[config.mk]
export PLATFORM = ihp-sg13g2
export DESIGN_NAME = rr_quota_arbiter_flat
export DESIGN_NICKNAME = d
export VERILOG_FILES = /design/src/rtl/rr_quota_arbiter_pkg.sv /design/src/rtl/rr_quota_arbiter_if.sv /design/src/rtl/rr_quota_arbiter_pick.sv /design/src/rtl/rr_quota_arbiter.sv /design/src/flat_wrapper.sv
export SDC_FILE = /design/constraint.sdc
export NUM_CORES = 1
export LEC_CHECK = 0
export ABC_CLOCK_PERIOD_IN_PS = 1270
export BUFFER_PORTS_ARGS = -buffer_cell sg13g2_buf_2
export CAP_MARGIN = 20
export CORE_MARGIN = 20
export CORE_UTILIZATION = 35
export CTS_BUF_LIST = sg13g2_buf_8
export DETAILED_ROUTE_END_ITERATION = 8
export GPL_TIMING_DRIVEN = 0
export PLACE_DENSITY = 0.52
export SETUP_SLACK_MARGIN = 0.02
export SLEW_MARGIN = 20
export SYNTH_ARGS = -nofsm -noshare
export SYNTH_HDL_FRONTEND = slang
export SYNTH_SLANG_ARGS = --single-unit
[constraint.sdc]
create_clock -name clock -period 1.27 [get_ports clock]
set_input_delay 0.127 -clock clock [delete_from_list [all_inputs] [get_ports clock]]
set_output_delay 0.127 -clock clock [all_outputs]
set_load 0.01 [all_outputs]
[src/rtl/rr_quota_arbiter_pkg.sv]
// rtl/rr_quota_arbiter_pkg.sv - shared state encoding and width helper for the quota arbiter
package rr_quota_arbiter_pkg;

  typedef enum logic {
    ST_IDLE = 1'b0,
    ST_BUSY = 1'b1
  } arb_state_e;

  function automatic int clog2(input int value);
    int r;
    r = 0;
    while ((1 << r) < value) r++;
    return r;
  endfunction

endpackage

[src/rtl/rr_quota_arbiter_if.sv]
// rtl/rr_quota_arbiter_if.sv - request/grant bundle between requesting masters and the arbiter
interface rr_quota_arbiter_if #(
  parameter int N    = 4,
  parameter int ID_W = 2
);
  logic [N-1:0]    request;
  logic [N-1:0]    grant;
  logic            grant_valid;
  logic [ID_W-1:0] grant_id;
  logic            quota_expired;

  modport master (
    output request,
    input  grant, grant_valid, grant_id, quota_expired
  );

  modport slave (
    input  request,
    output grant, grant_valid, grant_id, quota_expired
  );
endinterface

[src/rtl/rr_quota_arbiter_pick.sv]
// rtl/rr_quota_arbiter_pick.sv - round-robin winner search starting at a given index
module rr_quota_arbiter_pick #(
  parameter int N    = 4,
  parameter int ID_W = 2
) (
  input  logic [N-1:0]    mask,
  input  logic [ID_W-1:0] start,
  output logic            found,
  output logic [ID_W-1:0] win_id,
  output logic [N-1:0]    win_onehot
);

  logic [2*N-1:0]  dbl;
  logic [N-1:0]    rot;
  logic [ID_W-1:0] off;
  logic [ID_W:0]   sum_id;

  always_comb begin
    dbl = {mask, mask};
    // rot[i] corresponds to requester (start + i) mod N
    rot = dbl[start +: N];
    found = 1'b0;
    off = '0;
    for (int i = N - 1; i >= 0; i--) begin
      if (rot[i]) begin
        found = 1'b1;
        off = ID_W'(i);
      end
    end
    sum_id = {1'b0, start} + {1'b0, off};
    win_id = (sum_id >= (ID_W+1)'(N)) ? ID_W'(sum_id - (ID_W+1)'(N)) : ID_W'(sum_id);
    win_onehot = found ? ({{(N-1){1'b0}}, 1'b1} << win_id) : '0;
  end

endmodule

[src/rtl/rr_quota_arbiter.sv]
// rtl/rr_quota_arbiter.sv - round-robin arbiter with per-owner hold quota and forced rotation
module rr_quota_arbiter
  import rr_quota_arbiter_pkg::*;
#(
  parameter int N        = 4,
  parameter int MAX_HOLD = 8,
  parameter int ID_W     = clog2(N),
  parameter int CNT_W    = clog2(MAX_HOLD + 1)
) (
  input  logic                clock,
  input  logic                reset,
  rr_quota_arbiter_if.slave   bus
);

  arb_state_e      state, state_nxt;
  logic [CNT_W-1:0] hold_cnt, hold_nxt;
  logic [ID_W-1:0] last_id, last_nxt;
  logic [N-1:0]    grant_q, grant_nxt;
  logic [ID_W-1:0] grant_id_q, grant_id_nxt;
  logic            valid_q, valid_nxt;
  logic            expired_q, expired_nxt;

  logic [N-1:0]    cand;
  logic [ID_W-1:0] start;
  logic            own_req;
  logic            found;
  logic [ID_W-1:0] win_id;
  logic [N-1:0]    win_onehot;

  // In BUSY the owner is excluded; on voluntary release its bit is already low.
  assign cand    = (state == ST_BUSY) ? (bus.request & ~grant_q) : bus.request;
  assign own_req = |(bus.request & grant_q);
  assign start   = (last_id == ID_W'(N - 1)) ? '0 : last_id + 1'b1;

  rr_quota_arbiter_pick #(.N(N), .ID_W(ID_W)) u_pick (
    .mask       (cand),
    .start      (start),
    .found      (found),
    .win_id     (win_id),
    .win_onehot (win_onehot)
  );

  always_comb begin
    state_nxt   = state;
    hold_nxt    = hold_cnt;
    last_nxt    = last_id;
    grant_nxt   = grant_q;
    expired_nxt = 1'b0;
    case (state)
      ST_IDLE: begin
        if (found) begin
          state_nxt = ST_BUSY;
          grant_nxt = win_onehot;
          hold_nxt  = CNT_W'(1);
          last_nxt  = win_id;
        end
      end
      ST_BUSY: begin
        if (!own_req) begin
          if (found) begin
            grant_nxt = win_onehot;
            hold_nxt  = CNT_W'(1);
            last_nxt  = win_id;
          end else begin
            state_nxt = ST_IDLE;
            grant_nxt = '0;
            hold_nxt  = '0;
          end
        end else if (hold_cnt < CNT_W'(MAX_HOLD)) begin
          hold_nxt = hold_cnt + CNT_W'(1);
        end else if (found) begin
          grant_nxt   = win_onehot;
          hold_nxt    = CNT_W'(1);
          last_nxt    = win_id;
          expired_nxt = 1'b1;
        end else begin
          // nobody else waiting: owner keeps the resource with a fresh quota
          hold_nxt = CNT_W'(1);
        end
      end
      default: state_nxt = ST_IDLE;
    endcase
    valid_nxt    = (state_nxt == ST_BUSY);
    grant_id_nxt = valid_nxt ? last_nxt : '0;
  end

  always_ff @(posedge clock) begin
    if (reset) begin
      state      <= ST_IDLE;
      hold_cnt   <= '0;
      last_id    <= ID_W'(N - 1);
      grant_q    <= '0;
      grant_id_q <= '0;
      valid_q    <= 1'b0;
      expired_q  <= 1'b0;
    end else begin
      state      <= state_nxt;
      hold_cnt   <= hold_nxt;
      last_id    <= last_nxt;
      grant_q    <= grant_nxt;
      grant_id_q <= grant_id_nxt;
      valid_q    <= valid_nxt;
      expired_q  <= expired_nxt;
    end
  end

  assign bus.grant         = grant_q;
  assign bus.grant_id      = grant_id_q;
  assign bus.grant_valid   = valid_q;
  assign bus.quota_expired = expired_q;

endmodule

[src/flat_wrapper.sv]
// flat-port wrapper written by rule: the top's interface ports become plain ports
module rr_quota_arbiter_flat import rr_quota_arbiter_pkg::*;
#(
  parameter int N        = 4,
  parameter int MAX_HOLD = 8,
  parameter int ID_W     = clog2(N),
  parameter int CNT_W    = clog2(MAX_HOLD + 1)
)
  (clock, reset, bus_request, bus_grant, bus_grant_valid, bus_grant_id, bus_quota_expired);
  rr_quota_arbiter_if #(.N(N), .ID_W(ID_W)) bus_i ();
  input  logic clock;
  input  logic reset;
  input wire logic [$bits(bus_i.request)-1:0] bus_request;
  output wire logic [$bits(bus_i.grant)-1:0] bus_grant;
  output wire logic [$bits(bus_i.grant_valid)-1:0] bus_grant_valid;
  output wire logic [$bits(bus_i.grant_id)-1:0] bus_grant_id;
  output wire logic [$bits(bus_i.quota_expired)-1:0] bus_quota_expired;
  assign bus_i.request = bus_request;
  assign bus_grant = bus_i.grant;
  assign bus_grant_valid = bus_i.grant_valid;
  assign bus_grant_id = bus_i.grant_id;
  assign bus_quota_expired = bus_i.quota_expired;
  rr_quota_arbiter #(.N(N), .MAX_HOLD(MAX_HOLD), .ID_W(ID_W), .CNT_W(CNT_W)) u_core (.clock(clock), .reset(reset), .bus(bus_i));
endmodule
Word-level counts from Yosys, hierarchy flattened

Cells that the tools add are included.

Register bits after elaboration: 14
Bits of input ports: 6
Output and inout bits: 8

Add/subtract/negate cells: 4
Order comparisons: 2
Eq/ne operators: 3
Shift operators: 2
Multiplexer cells: 28
Bitwise logic cells: 6
Reductions and logical operators: 3

Operators by type and width:

| kind                | count |
|---|---|
| $mux 4              | 8 |
| $mux 2              | 9 |
| $pmux 4 s2          | 2 |
| $and 4x4->4         | 2 |
| $reduce_or 4->1     | 2 |
| $shiftx 8x3->4      | 1 |
| $mux 1              | 7 |
| $add 4x1->4 const B | 1 |
| $lt 4x4->1 const B  | 1 |
| $not 4->4           | 1 |
| $pmux 2 s2          | 1 |
| $shl 1x2->4 const A | 1 |
| $add 2x2->3         | 1 |
| $ge 3x3->1 const B  | 1 |
| $ne 3x3->1 const B  | 1 |
| $not 1->1           | 3 |
| $add 2x1->2 const B | 1 |
| $eq 2x2->1 const B  | 1 |
| $ne 2x1->1 const B  | 1 |
| $pmux 1 s2          | 1 |
| $reduce_or 2->1     | 1 |
| $sub 2x1->2 const B | 1 |

Logic depth before layout (Yosys ltp)

Gate-level depths: netlist of run 1.

Word-level depth: 16
Mapped depth: 10
Gate-level depth less buffers: 7

Hierarchy

Synthesis of run 1 repeated with hierarchy kept, for this count alone.

Cells, all modules: 124
Area total of the unflattened synthesis: 1687.3 um^2

Modules (own cells, without submodules):

| module                | instances | cells an instance | area an instance (um^2) | sequential area each (um^2) |
|---|---|---|---|---|
| rr_quota_arbiter      | 1         | 87                | 1349.8                  | 685.8 |
| rr_quota_arbiter_pick | 1         | 37                | 337.4                   | 0.0 |

Worst setup path after synthesis of run 1

OpenSTA, ideal clock, no wires.

Path kind: reg2reg
Start: register u_core.last_id[0]
End: register u_core.last_id[0]
Arrival: 1.230 ns
Setup slack: -0.079 ns
Cell stages (with the launch flop): 10
Clock period less this slack: 1.349 ns
Cell sequence: dfrbpq_1 -> buf_16 -> mux2_1 -> a22oi_1 -> or2_1 -> buf_8 -> nor2_2 -> nor2_2 -> mux2_1 -> or2_1

Word-level cells in the longest chain between the ends: 14
Elaborated cells on any way between the ends: 20

Ends and longest elaborated chain:

| what                                             | line                                                                   | text |
|---|---|---|
| start: declaration                               | rr_quota_arbiter.sv:17                                                 | `logic [ID_W-1:0] last_id, last_nxt;` |
| start signal: assignment                         | rr_quota_arbiter.sv:91                                                 | `last_id <= ID_W'(N - 1);` |
| start signal: assignment                         | rr_quota_arbiter.sv:99                                                 | `last_id <= last_nxt;` |
| $add 2x1->2 / $eq 2x2->1 (equally long branches) | rr_quota_arbiter.sv:33                                                 | `assign start = (last_id == ID_W'(N - 1)) ? '0 : last_id + 1'b1;` |
| $mux 2                                           | rr_quota_arbiter.sv:33                                                 |  |
| $shiftx 8x3->4                                   | rr_quota_arbiter_pick.sv:21                                            | `rot = dbl[start +: N];` |
| $mux 2 (4 in series)                             | rr_quota_arbiter_pick.sv:25                                            | `if (rot[i]) begin` |
| $add 2x2->3                                      | rr_quota_arbiter_pick.sv:30                                            | `sum_id = {1'b0, start} + {1'b0, off};` |
| $ge 3x3->1 / $sub 2x1->2 (equally long branches) | rr_quota_arbiter_pick.sv:31                                            | `win_id = (sum_id >= (ID_W+1)'(N)) ? ID_W'(sum_id - (ID_W+1)'(N)) : ID_W'(sum_id);` |
| $mux 2                                           | rr_quota_arbiter_pick.sv:31                                            |  |
| $mux 2                                           | rr_quota_arbiter.sv:51, rr_quota_arbiter.sv:60, rr_quota_arbiter.sv:71 |  |
| $mux 2                                           | rr_quota_arbiter.sv:69                                                 | `end else if (hold_cnt < CNT_W'(MAX_HOLD)) begin` |
| $mux 2                                           | rr_quota_arbiter.sv:59                                                 | `if (!own_req) begin` |
| $pmux 2 s2 *                                     | rr_quota_arbiter.sv:49                                                 | `case (state)` |

Mark *: on every way between the ends. The rest lies on a longest branch, timed or not.
A chain may end at the register's enable or synchronous reset.

Worst setup path in the final report of run 1

Start: register u_core.last_id[0]
End: register u_core.grant_q[0], in the netlist u_core.bus.grant[0]

Word-level cells in the longest chain between the ends: 15
Elaborated cells on any way between the ends: 22

Ends and longest elaborated chain:

| what                                             | line                                           | text |
|---|---|---|
| $add 2x1->2 / $eq 2x2->1 (equally long branches) | rr_quota_arbiter.sv:33                         |  |
| $mux 2 *                                         | rr_quota_arbiter.sv:33                         |  |
| $shiftx 8x3->4                                   | rr_quota_arbiter_pick.sv:21                    |  |
| $mux 2 (4 in series)                             | rr_quota_arbiter_pick.sv:25                    |  |
| $add 2x2->3                                      | rr_quota_arbiter_pick.sv:30                    |  |
| $ge 3x3->1 / $sub 2x1->2 (equally long branches) | rr_quota_arbiter_pick.sv:31                    |  |
| $mux 2                                           | rr_quota_arbiter_pick.sv:31                    |  |
| $shl 1x2->4                                      | rr_quota_arbiter_pick.sv:32                    | `win_onehot = found ? ({{(N-1){1'b0}}, 1'b1} << win_id) : '0;` |
| $mux 4                                           | rr_quota_arbiter.sv:51, rr_quota_arbiter.sv:71 |  |
| $mux 4                                           | rr_quota_arbiter.sv:69                         |  |
| $mux 4                                           | rr_quota_arbiter.sv:59                         |  |
| $pmux 4 s2 *                                     | rr_quota_arbiter.sv:49                         |  |
| end signal: assignment                           | rr_quota_arbiter.sv:100                        | `grant_q <= grant_nxt;` |
| end: declaration                                 | rr_quota_arbiter.sv:18                         | `logic [N-1:0] grant_q, grant_nxt;` |

Mark *: on every way between the ends. The rest lies on a longest branch, timed or not. The select of a mux whose other input is x is not followed.

==> impl_metrics.tcl, run 1 <==
set metrics [dict create \
    numCtsBuffers 3 \
    num_rows 18 \
    dieArea_mm2 0.0125 \
    die_y_um 112 \
    power_leakage_nw 168 \
    root_buffer "buf_8" \
    wl_mm 3.47 \
    postSynthAreaPerCell_um2 15.5 \
    layout_common_cells "22 x buf_1, 14 x tiehi, 13 x buf_2, 12 x dfrbpq_1, 10 x a22oi_1" \
    numPortBuffers 13 \
    p_int_mw 1.54 \
    die_x_um 112 \
    synthTopCellsByArea "dfrbpq_1 38%, mux2_1 7.0%, a22oi_1 6.0%" \
    fin_crit_ps 1530 \
    cp_max_fo 8 \
    clk_latency_ps 130 \
    min-delay-path-class "primary input to flop" \
    use_metal4_pct 0 \
    max_stage_delay_ps 230 \
    clkPwrFrac_pct 12.6 \
    crit_chain "buf_16, buf_1, mux2_1, a22oi_1, buf_8, nand2b_1, a221oi_1, nand3b_1, or4_1, a21oi_1" \
    period_share_pct 120 \
    power.net_switching_uw 692 \
    p_seq_share_pct 37.4 \
    num_tap_cells 0 \
    worstPathArrival_ps 1530 \
    violations "negative setup slack" \
    clockBufferDepth 2 \
    p_total_mw 2.23 \
    routed_via_density 5.52 \
    drtPass1Iterations 4 \
    maxCapViolCount 0 \
    path_class "flop to flop" \
    layout_commonest_cell "buf_1" \
    clkTransAtPathRegs_ps 30 \
    metal3_wirelength_mm 1.46 \
    slowest_stage "or4_1" \
    worst_pin_slew_ps 234 \
    synth_seq_cells 14 \
    vdd_drop_max_mv 6.01 \
    synth-seq-area-share_pct 38.0 \
    gr-max-usage-layer "Metal2" \
    wl_per_cell_um 20.6 \
    htree_levels 1 \
    switching_share_pct 31.0 \
    slew_headroom_pct 90.7 \
    grtUsagemetal2_pct 10.7 \
    utilization_pct 48.3 \
    clock_sinks 14 \
    grt_pass1_vias 966 \
    via_count 933 \
    rsz0062_at_grt "true" \
    finalHoldViolations 0 \
    status "finished, violations left" \
    gr-total-overflow 0 \
    core_area_mm2 0.00487 \
    dp_slack_ps -577 \
    track_usage_pct 4.13 \
    syn-cell-area_mm2 0.00180 \
    skew_ps 4.67 \
    metal4WireLength_um 74 \
    fin_setup_tns_ps -2200 \
    start_kind "flop" \
    syn_inst 116 \
    drv_fanout 0 \
    slew_violations 0 \
    place_inst 146 \
    fin_ws_ps -260 \
    finalNetCount 176 \
    power-per-cell-area_mw_per_mm2 950 \
    setup_violations 12 \
    stdcell_count 169 \
    synth_top_area_share_pct 38.0 \
    endpoint_kind "flop" \
    drt_iter0_drc 44 \
    dp_hpwl_mm 2.47 \
    initial_utilization_pct 37.1 \
    antenna_found_initial 0 \
    area_growth_syn_to_layout_pct 30.3 \
    antenna_left 0 \
    drcViolationCount 0 \
    metal2Wirelength_mm 1.94 \
    synthDistinctLibCells 28 \
    metal3_usage_pct 6.37 \
    max_freq_mhz 653 \
    antenna_cells 0 \
    yosysWarnings 1 \
    ios 14 \
    grt_pass1_wl_mm 5.70 \
    grt_start_max_net_pins 9 \
    crit_required_ps 1270 \
    yosysTopAreaCell "dfrbpq_1" \
    p_comb_share_pct 49.9 \
    drive_above_1_share_pct 21.9 \
    cts_tree "done" \
    gp_congestion 0.458 \
]
-- path summary, 6_finish.rpt --
check | startpoint | slack (ps) | to | cells past startpoint
setup / recovery | u_core.last_id[0] | -260 | u_core.bus.grant[0] | 10
hold / removal | reset | 150 | u_core.state | 2
setup reg to reg | u_core.last_id[0] | -260 | u_core.bus.grant[0] | 10
hold reg to reg | u_core.hold_cnt[3] | 320 | u_core.hold_cnt[3] | 2
-- stage by stage --
stage          instance area, um2  hold slack (ps)
6_report                     2350              150
5_1_grt                      2350              153
4_1_cts                      2290              150
3_5_place_dp                 2050              286
3_3_place_gp                 2020              285
2_1_floorplan                1900              187
-- cells by family after synthesis --
logic type	synth area share, %
other	0.402
XOR/XNOR	1.61
multiplexers	7.04
AND/OR/NAND/NOR	25.9
buffers and inverters	11.1
flip-flops	38.0
AO/OA/AOI/OAI	16.0
-- metal layers --
metal | share of wire (%) | vias to the layer above
Metal5 | 0 | -
Metal3 | 42 | 12
Metal4 | 2.1 | 0
Metal2 | 56 | 410
Metal1 | - | 511
-- power groups by stage --
stage / clock, mW / combinational (mW) / sequential [mW]
final: 0.282 / 1.11 / 0.836
after global routing: 0.300 / 1.23 / 0.848
after CTS: 0.289 / 1.05 / 0.840
after detailed placement: 0 / 0.910 / 0.844
after global placement: 0 / 0.905 / 0.842
after floorplan: 0 / 0.708 / 0.828
-- registers in the layout (all words and copies together) (netlist names) --
| signal | flops |
|---|---|
| u_core.last_id | 2 |
| u_core.state | 1 |
| u_core.bus.grant | 4 |
| u_core.bus.quota_expired | 1 |
| u_core.bus.grant_id | 2 |
| u_core.hold_cnt | 4 |
-- cells in the mapped netlist --
cell type	instances
dfrbpq_1	14
a22oi_1	10
nand2_1	10
nor2_1	9
nand2b_1	8
a21oi_1	7
inv_1	7
mux2_1	7
or2_1	6
a221oi_1	5
and2_1	5
buf_8	4
nand3b_1	3
a21o_1	2
nand4_1	2
nor2_2	2
nor3_1	2
nor4_1	2
o21ai_1	2
buf_1	1
buf_16	1
buf_4	1
nand3_1	1
or2_2	1
or4_1	1
tiehi	1
xnor2_1	1
xor2_1	1
-- critical path: cells and delay by family (launching register included) --
kind	cells	cell delay [ps]
DFF	1	210
buffers and inverters	3	280
and+or+nand+nor	3	470
muxes	1	160
AOI/OAI and AO/OA	3	300
-- final cells by class --
| class | instances | area [um2] |
|---|---|---|
| clock buffers | 3 | 70.8 |
| repair buffers | 37 | 354 |
| inverters | 7 | 38.1 |
| multi-input cells | 87 | 953 |
| flip-flops and latches | 14 | 689 |
| plain buffers | 6 | 138 |
| tie cells | 14 | 102 |
| fillers | 306 | 2520 |
| clock inverters | 1 | 5.44 |
-- what timing repair did --
item | CTS | global route
endpoints found under the setup margin | 14 | 14
gates resized for setup | 13 | 7
hold buffers | 0 | 0
setup buffers | 13 | 8
pin swaps | 14 | 11
gates cloned | 0 | 0
Note: power is estimated with default switching activity, not from simulation.
==> run 2, diff against run 1 <==
- CTS_BUF_LIST: sg13g2_buf_8 -> sg13g2_buf_16
- PLACE_DENSITY: 0.52 -> not set
- PLACE_DENSITY_LB_ADDON: not set -> 0.05
==> run 2 against run 1 <==
Against the previous run: the flow still finishes with violations (negative setup slack); setup slack improved by 24 ps; highest routed layer unchanged; maximum frequency grew 1.6%; critical path type unchanged; via count decreased by 1.3%; design area up 0.62%; global-route usage decreased by 0.18 points.
==> impl_metrics.tcl, run 2 (synthesis results as in run 1) <==
set metrics [dict create \
    drv_fanout 0 \
    ios 14 \
    fin_crit_ps 1510 \
    antenna_found_initial 0 \
    dieArea_mm2 0.0125 \
    initial_utilization_pct 37.1 \
    period_share_pct 119 \
    drtPass1Iterations 4 \
    clockBufferDepth 2 \
    clk_latency_ps 120 \
    core_area_mm2 0.00487 \
    maxCapViolCount 0 \
    antenna_left 0 \
    vdd_drop_max_mv 6.64 \
    grt_start_max_net_pins 9 \
    violations "negative setup slack" \
    power-per-cell-area_mw_per_mm2 994 \
    dp_hpwl_mm 2.51 \
    status "finished, violations left" \
    die_y_um 112 \
    drive_above_1_share_pct 22.6 \
    drt_iter0_drc 45 \
    die_x_um 112 \
    path_class "flop to flop" \
    num_rows 18 \
    place_inst 146 \
    clkTransAtPathRegs_ps 20 \
    r2r-start "u_core.last_id[0]" \
    worst_pin_slew_ps 310 \
    grt_pass1_wl_mm 5.57 \
    fin_ws_ps -237 \
    setup_violations 13 \
    min-delay-path-class "primary input to flop" \
    finalNetCount 175 \
    numCtsBuffers 3 \
    area_growth_syn_to_layout_pct 31.1 \
    cp_max_fo 8 \
    numPortBuffers 13 \
    wl_mm 3.35 \
    htree_levels 1 \
    endpoint_kind "flop" \
    wl_per_cell_um 19.9 \
    layout_commonest_cell "buf_2" \
    via_count 921 \
    max_freq_mhz 664 \
    cts_tree "done" \
    gp_congestion 0.460 \
    finalHoldViolations 0 \
    fin_setup_tns_ps -2030 \
    num_tap_cells 0 \
    skew_ps 2.79 \
    routed_via_density 5.48 \
    track_usage_pct 3.95 \
    ctsHoldBuffers 0 \
    root_buffer "buf_16" \
    worstPathArrival_ps 1500 \
    clock_sinks 14 \
    antenna_cells 0 \
    worstHoldStart "reset" \
    layout_common_cells "19 x buf_2, 16 x buf_1, 14 x tiehi, 13 x dfrbpq_1, 10 x a22oi_1" \
    rsz0062_at_grt "true" \
    slew_violations 0 \
    grt_pass1_vias 954 \
    startpoint "u_core.last_id[0]" \
    slew_headroom_pct 87.6 \
    crit_required_ps 1270 \
    drcViolationCount 0 \
    start_kind "flop" \
    power_leakage_nw 171 \
    stdcell_count 168 \
    gr-total-overflow 0 \
]
==> run 2: layout make-up <==
type | count | area [um2]
Timing Repair Buffer | 37 | 365
Sequential cell | 14 | 688
Multi-Input combinational cell | 87 | 938
Tie cell | 14 | 102
Inverter | 7 | 38.1
Fill cell | 299 | 2500
Clock inverter | 1 | 5.44
Clock buffer | 3 | 136
Buffer | 5 | 92.5
==> run 2: path summary, 6_finish.rpt <==
path	endpoint	slack, ps	depth (start not counted)
worst max-delay path	u_core.bus.grant[0]	-240	10
worst min-delay path	u_core.state	170	2
worst max register to register	u_core.bus.grant[0]	-240	10
worst min register to register	u_core.bus.quota_expired	330	2
==> run 2: metal layers <==
layer | up-vias | global-route usage [%] | wire [um]
Metal2 | 398 | 10.6 | 1890
Metal3 | 14 | 5.88 | 1410
Metal5 | - | 0 | 0
Metal1 | 509 | - | -
Metal4 | 0 | 0 | 52
==> run 2: per-stage QoR <==
step | cell area, um2 | hold slack [ps] | worst slack, ps | utilization [%] | power, mW
2_1_floorplan | 1900 | 187 | -58.0 | - | 1.54
3_3_place_gp | 2020 | 291 | -216 | 41.5 | 1.74
3_5_place_dp | 2050 | 289 | -589 | 42.1 | 1.75
4_1_cts | 2290 | 160 | -216 | 47.0 | 2.32
5_1_grt | 2360 | 174 | -318 | 48.6 | 2.49
6_report | 2360 | 171 | -237 | 48.6 | 2.35
==> run 2: report_power, final <==
part	internal, mW	total (mW)	switching, mW
clock	0.346	0.469	0.123
combinational	0.571	1.05	0.481
sequential	0.752	0.830	0.0776
total	1.67	2.35	0.681
==> run 2: repair_timing <==
| item | in CTS | in global routing |
|---|---|---|
| setup endpoints to repair | 14 | 14 |
| gates cloned | 0 | 0 |
| pin swaps | 12 | 8 |
| setup buffers | 10 | 10 |
| gates resized for setup | 11 | 7 |
==> run 2: critical path, cell delays in order (launching register included) <==
cell      delay [ps]
dfrbpq_2         190
buf_8             90
buf_1             80
mux2_1           140
a22oi_1           90
buf_8            100
mux2_1           110
a221oi_1         150
o21ai_1          160
or4_1            220
a21oi_1           70
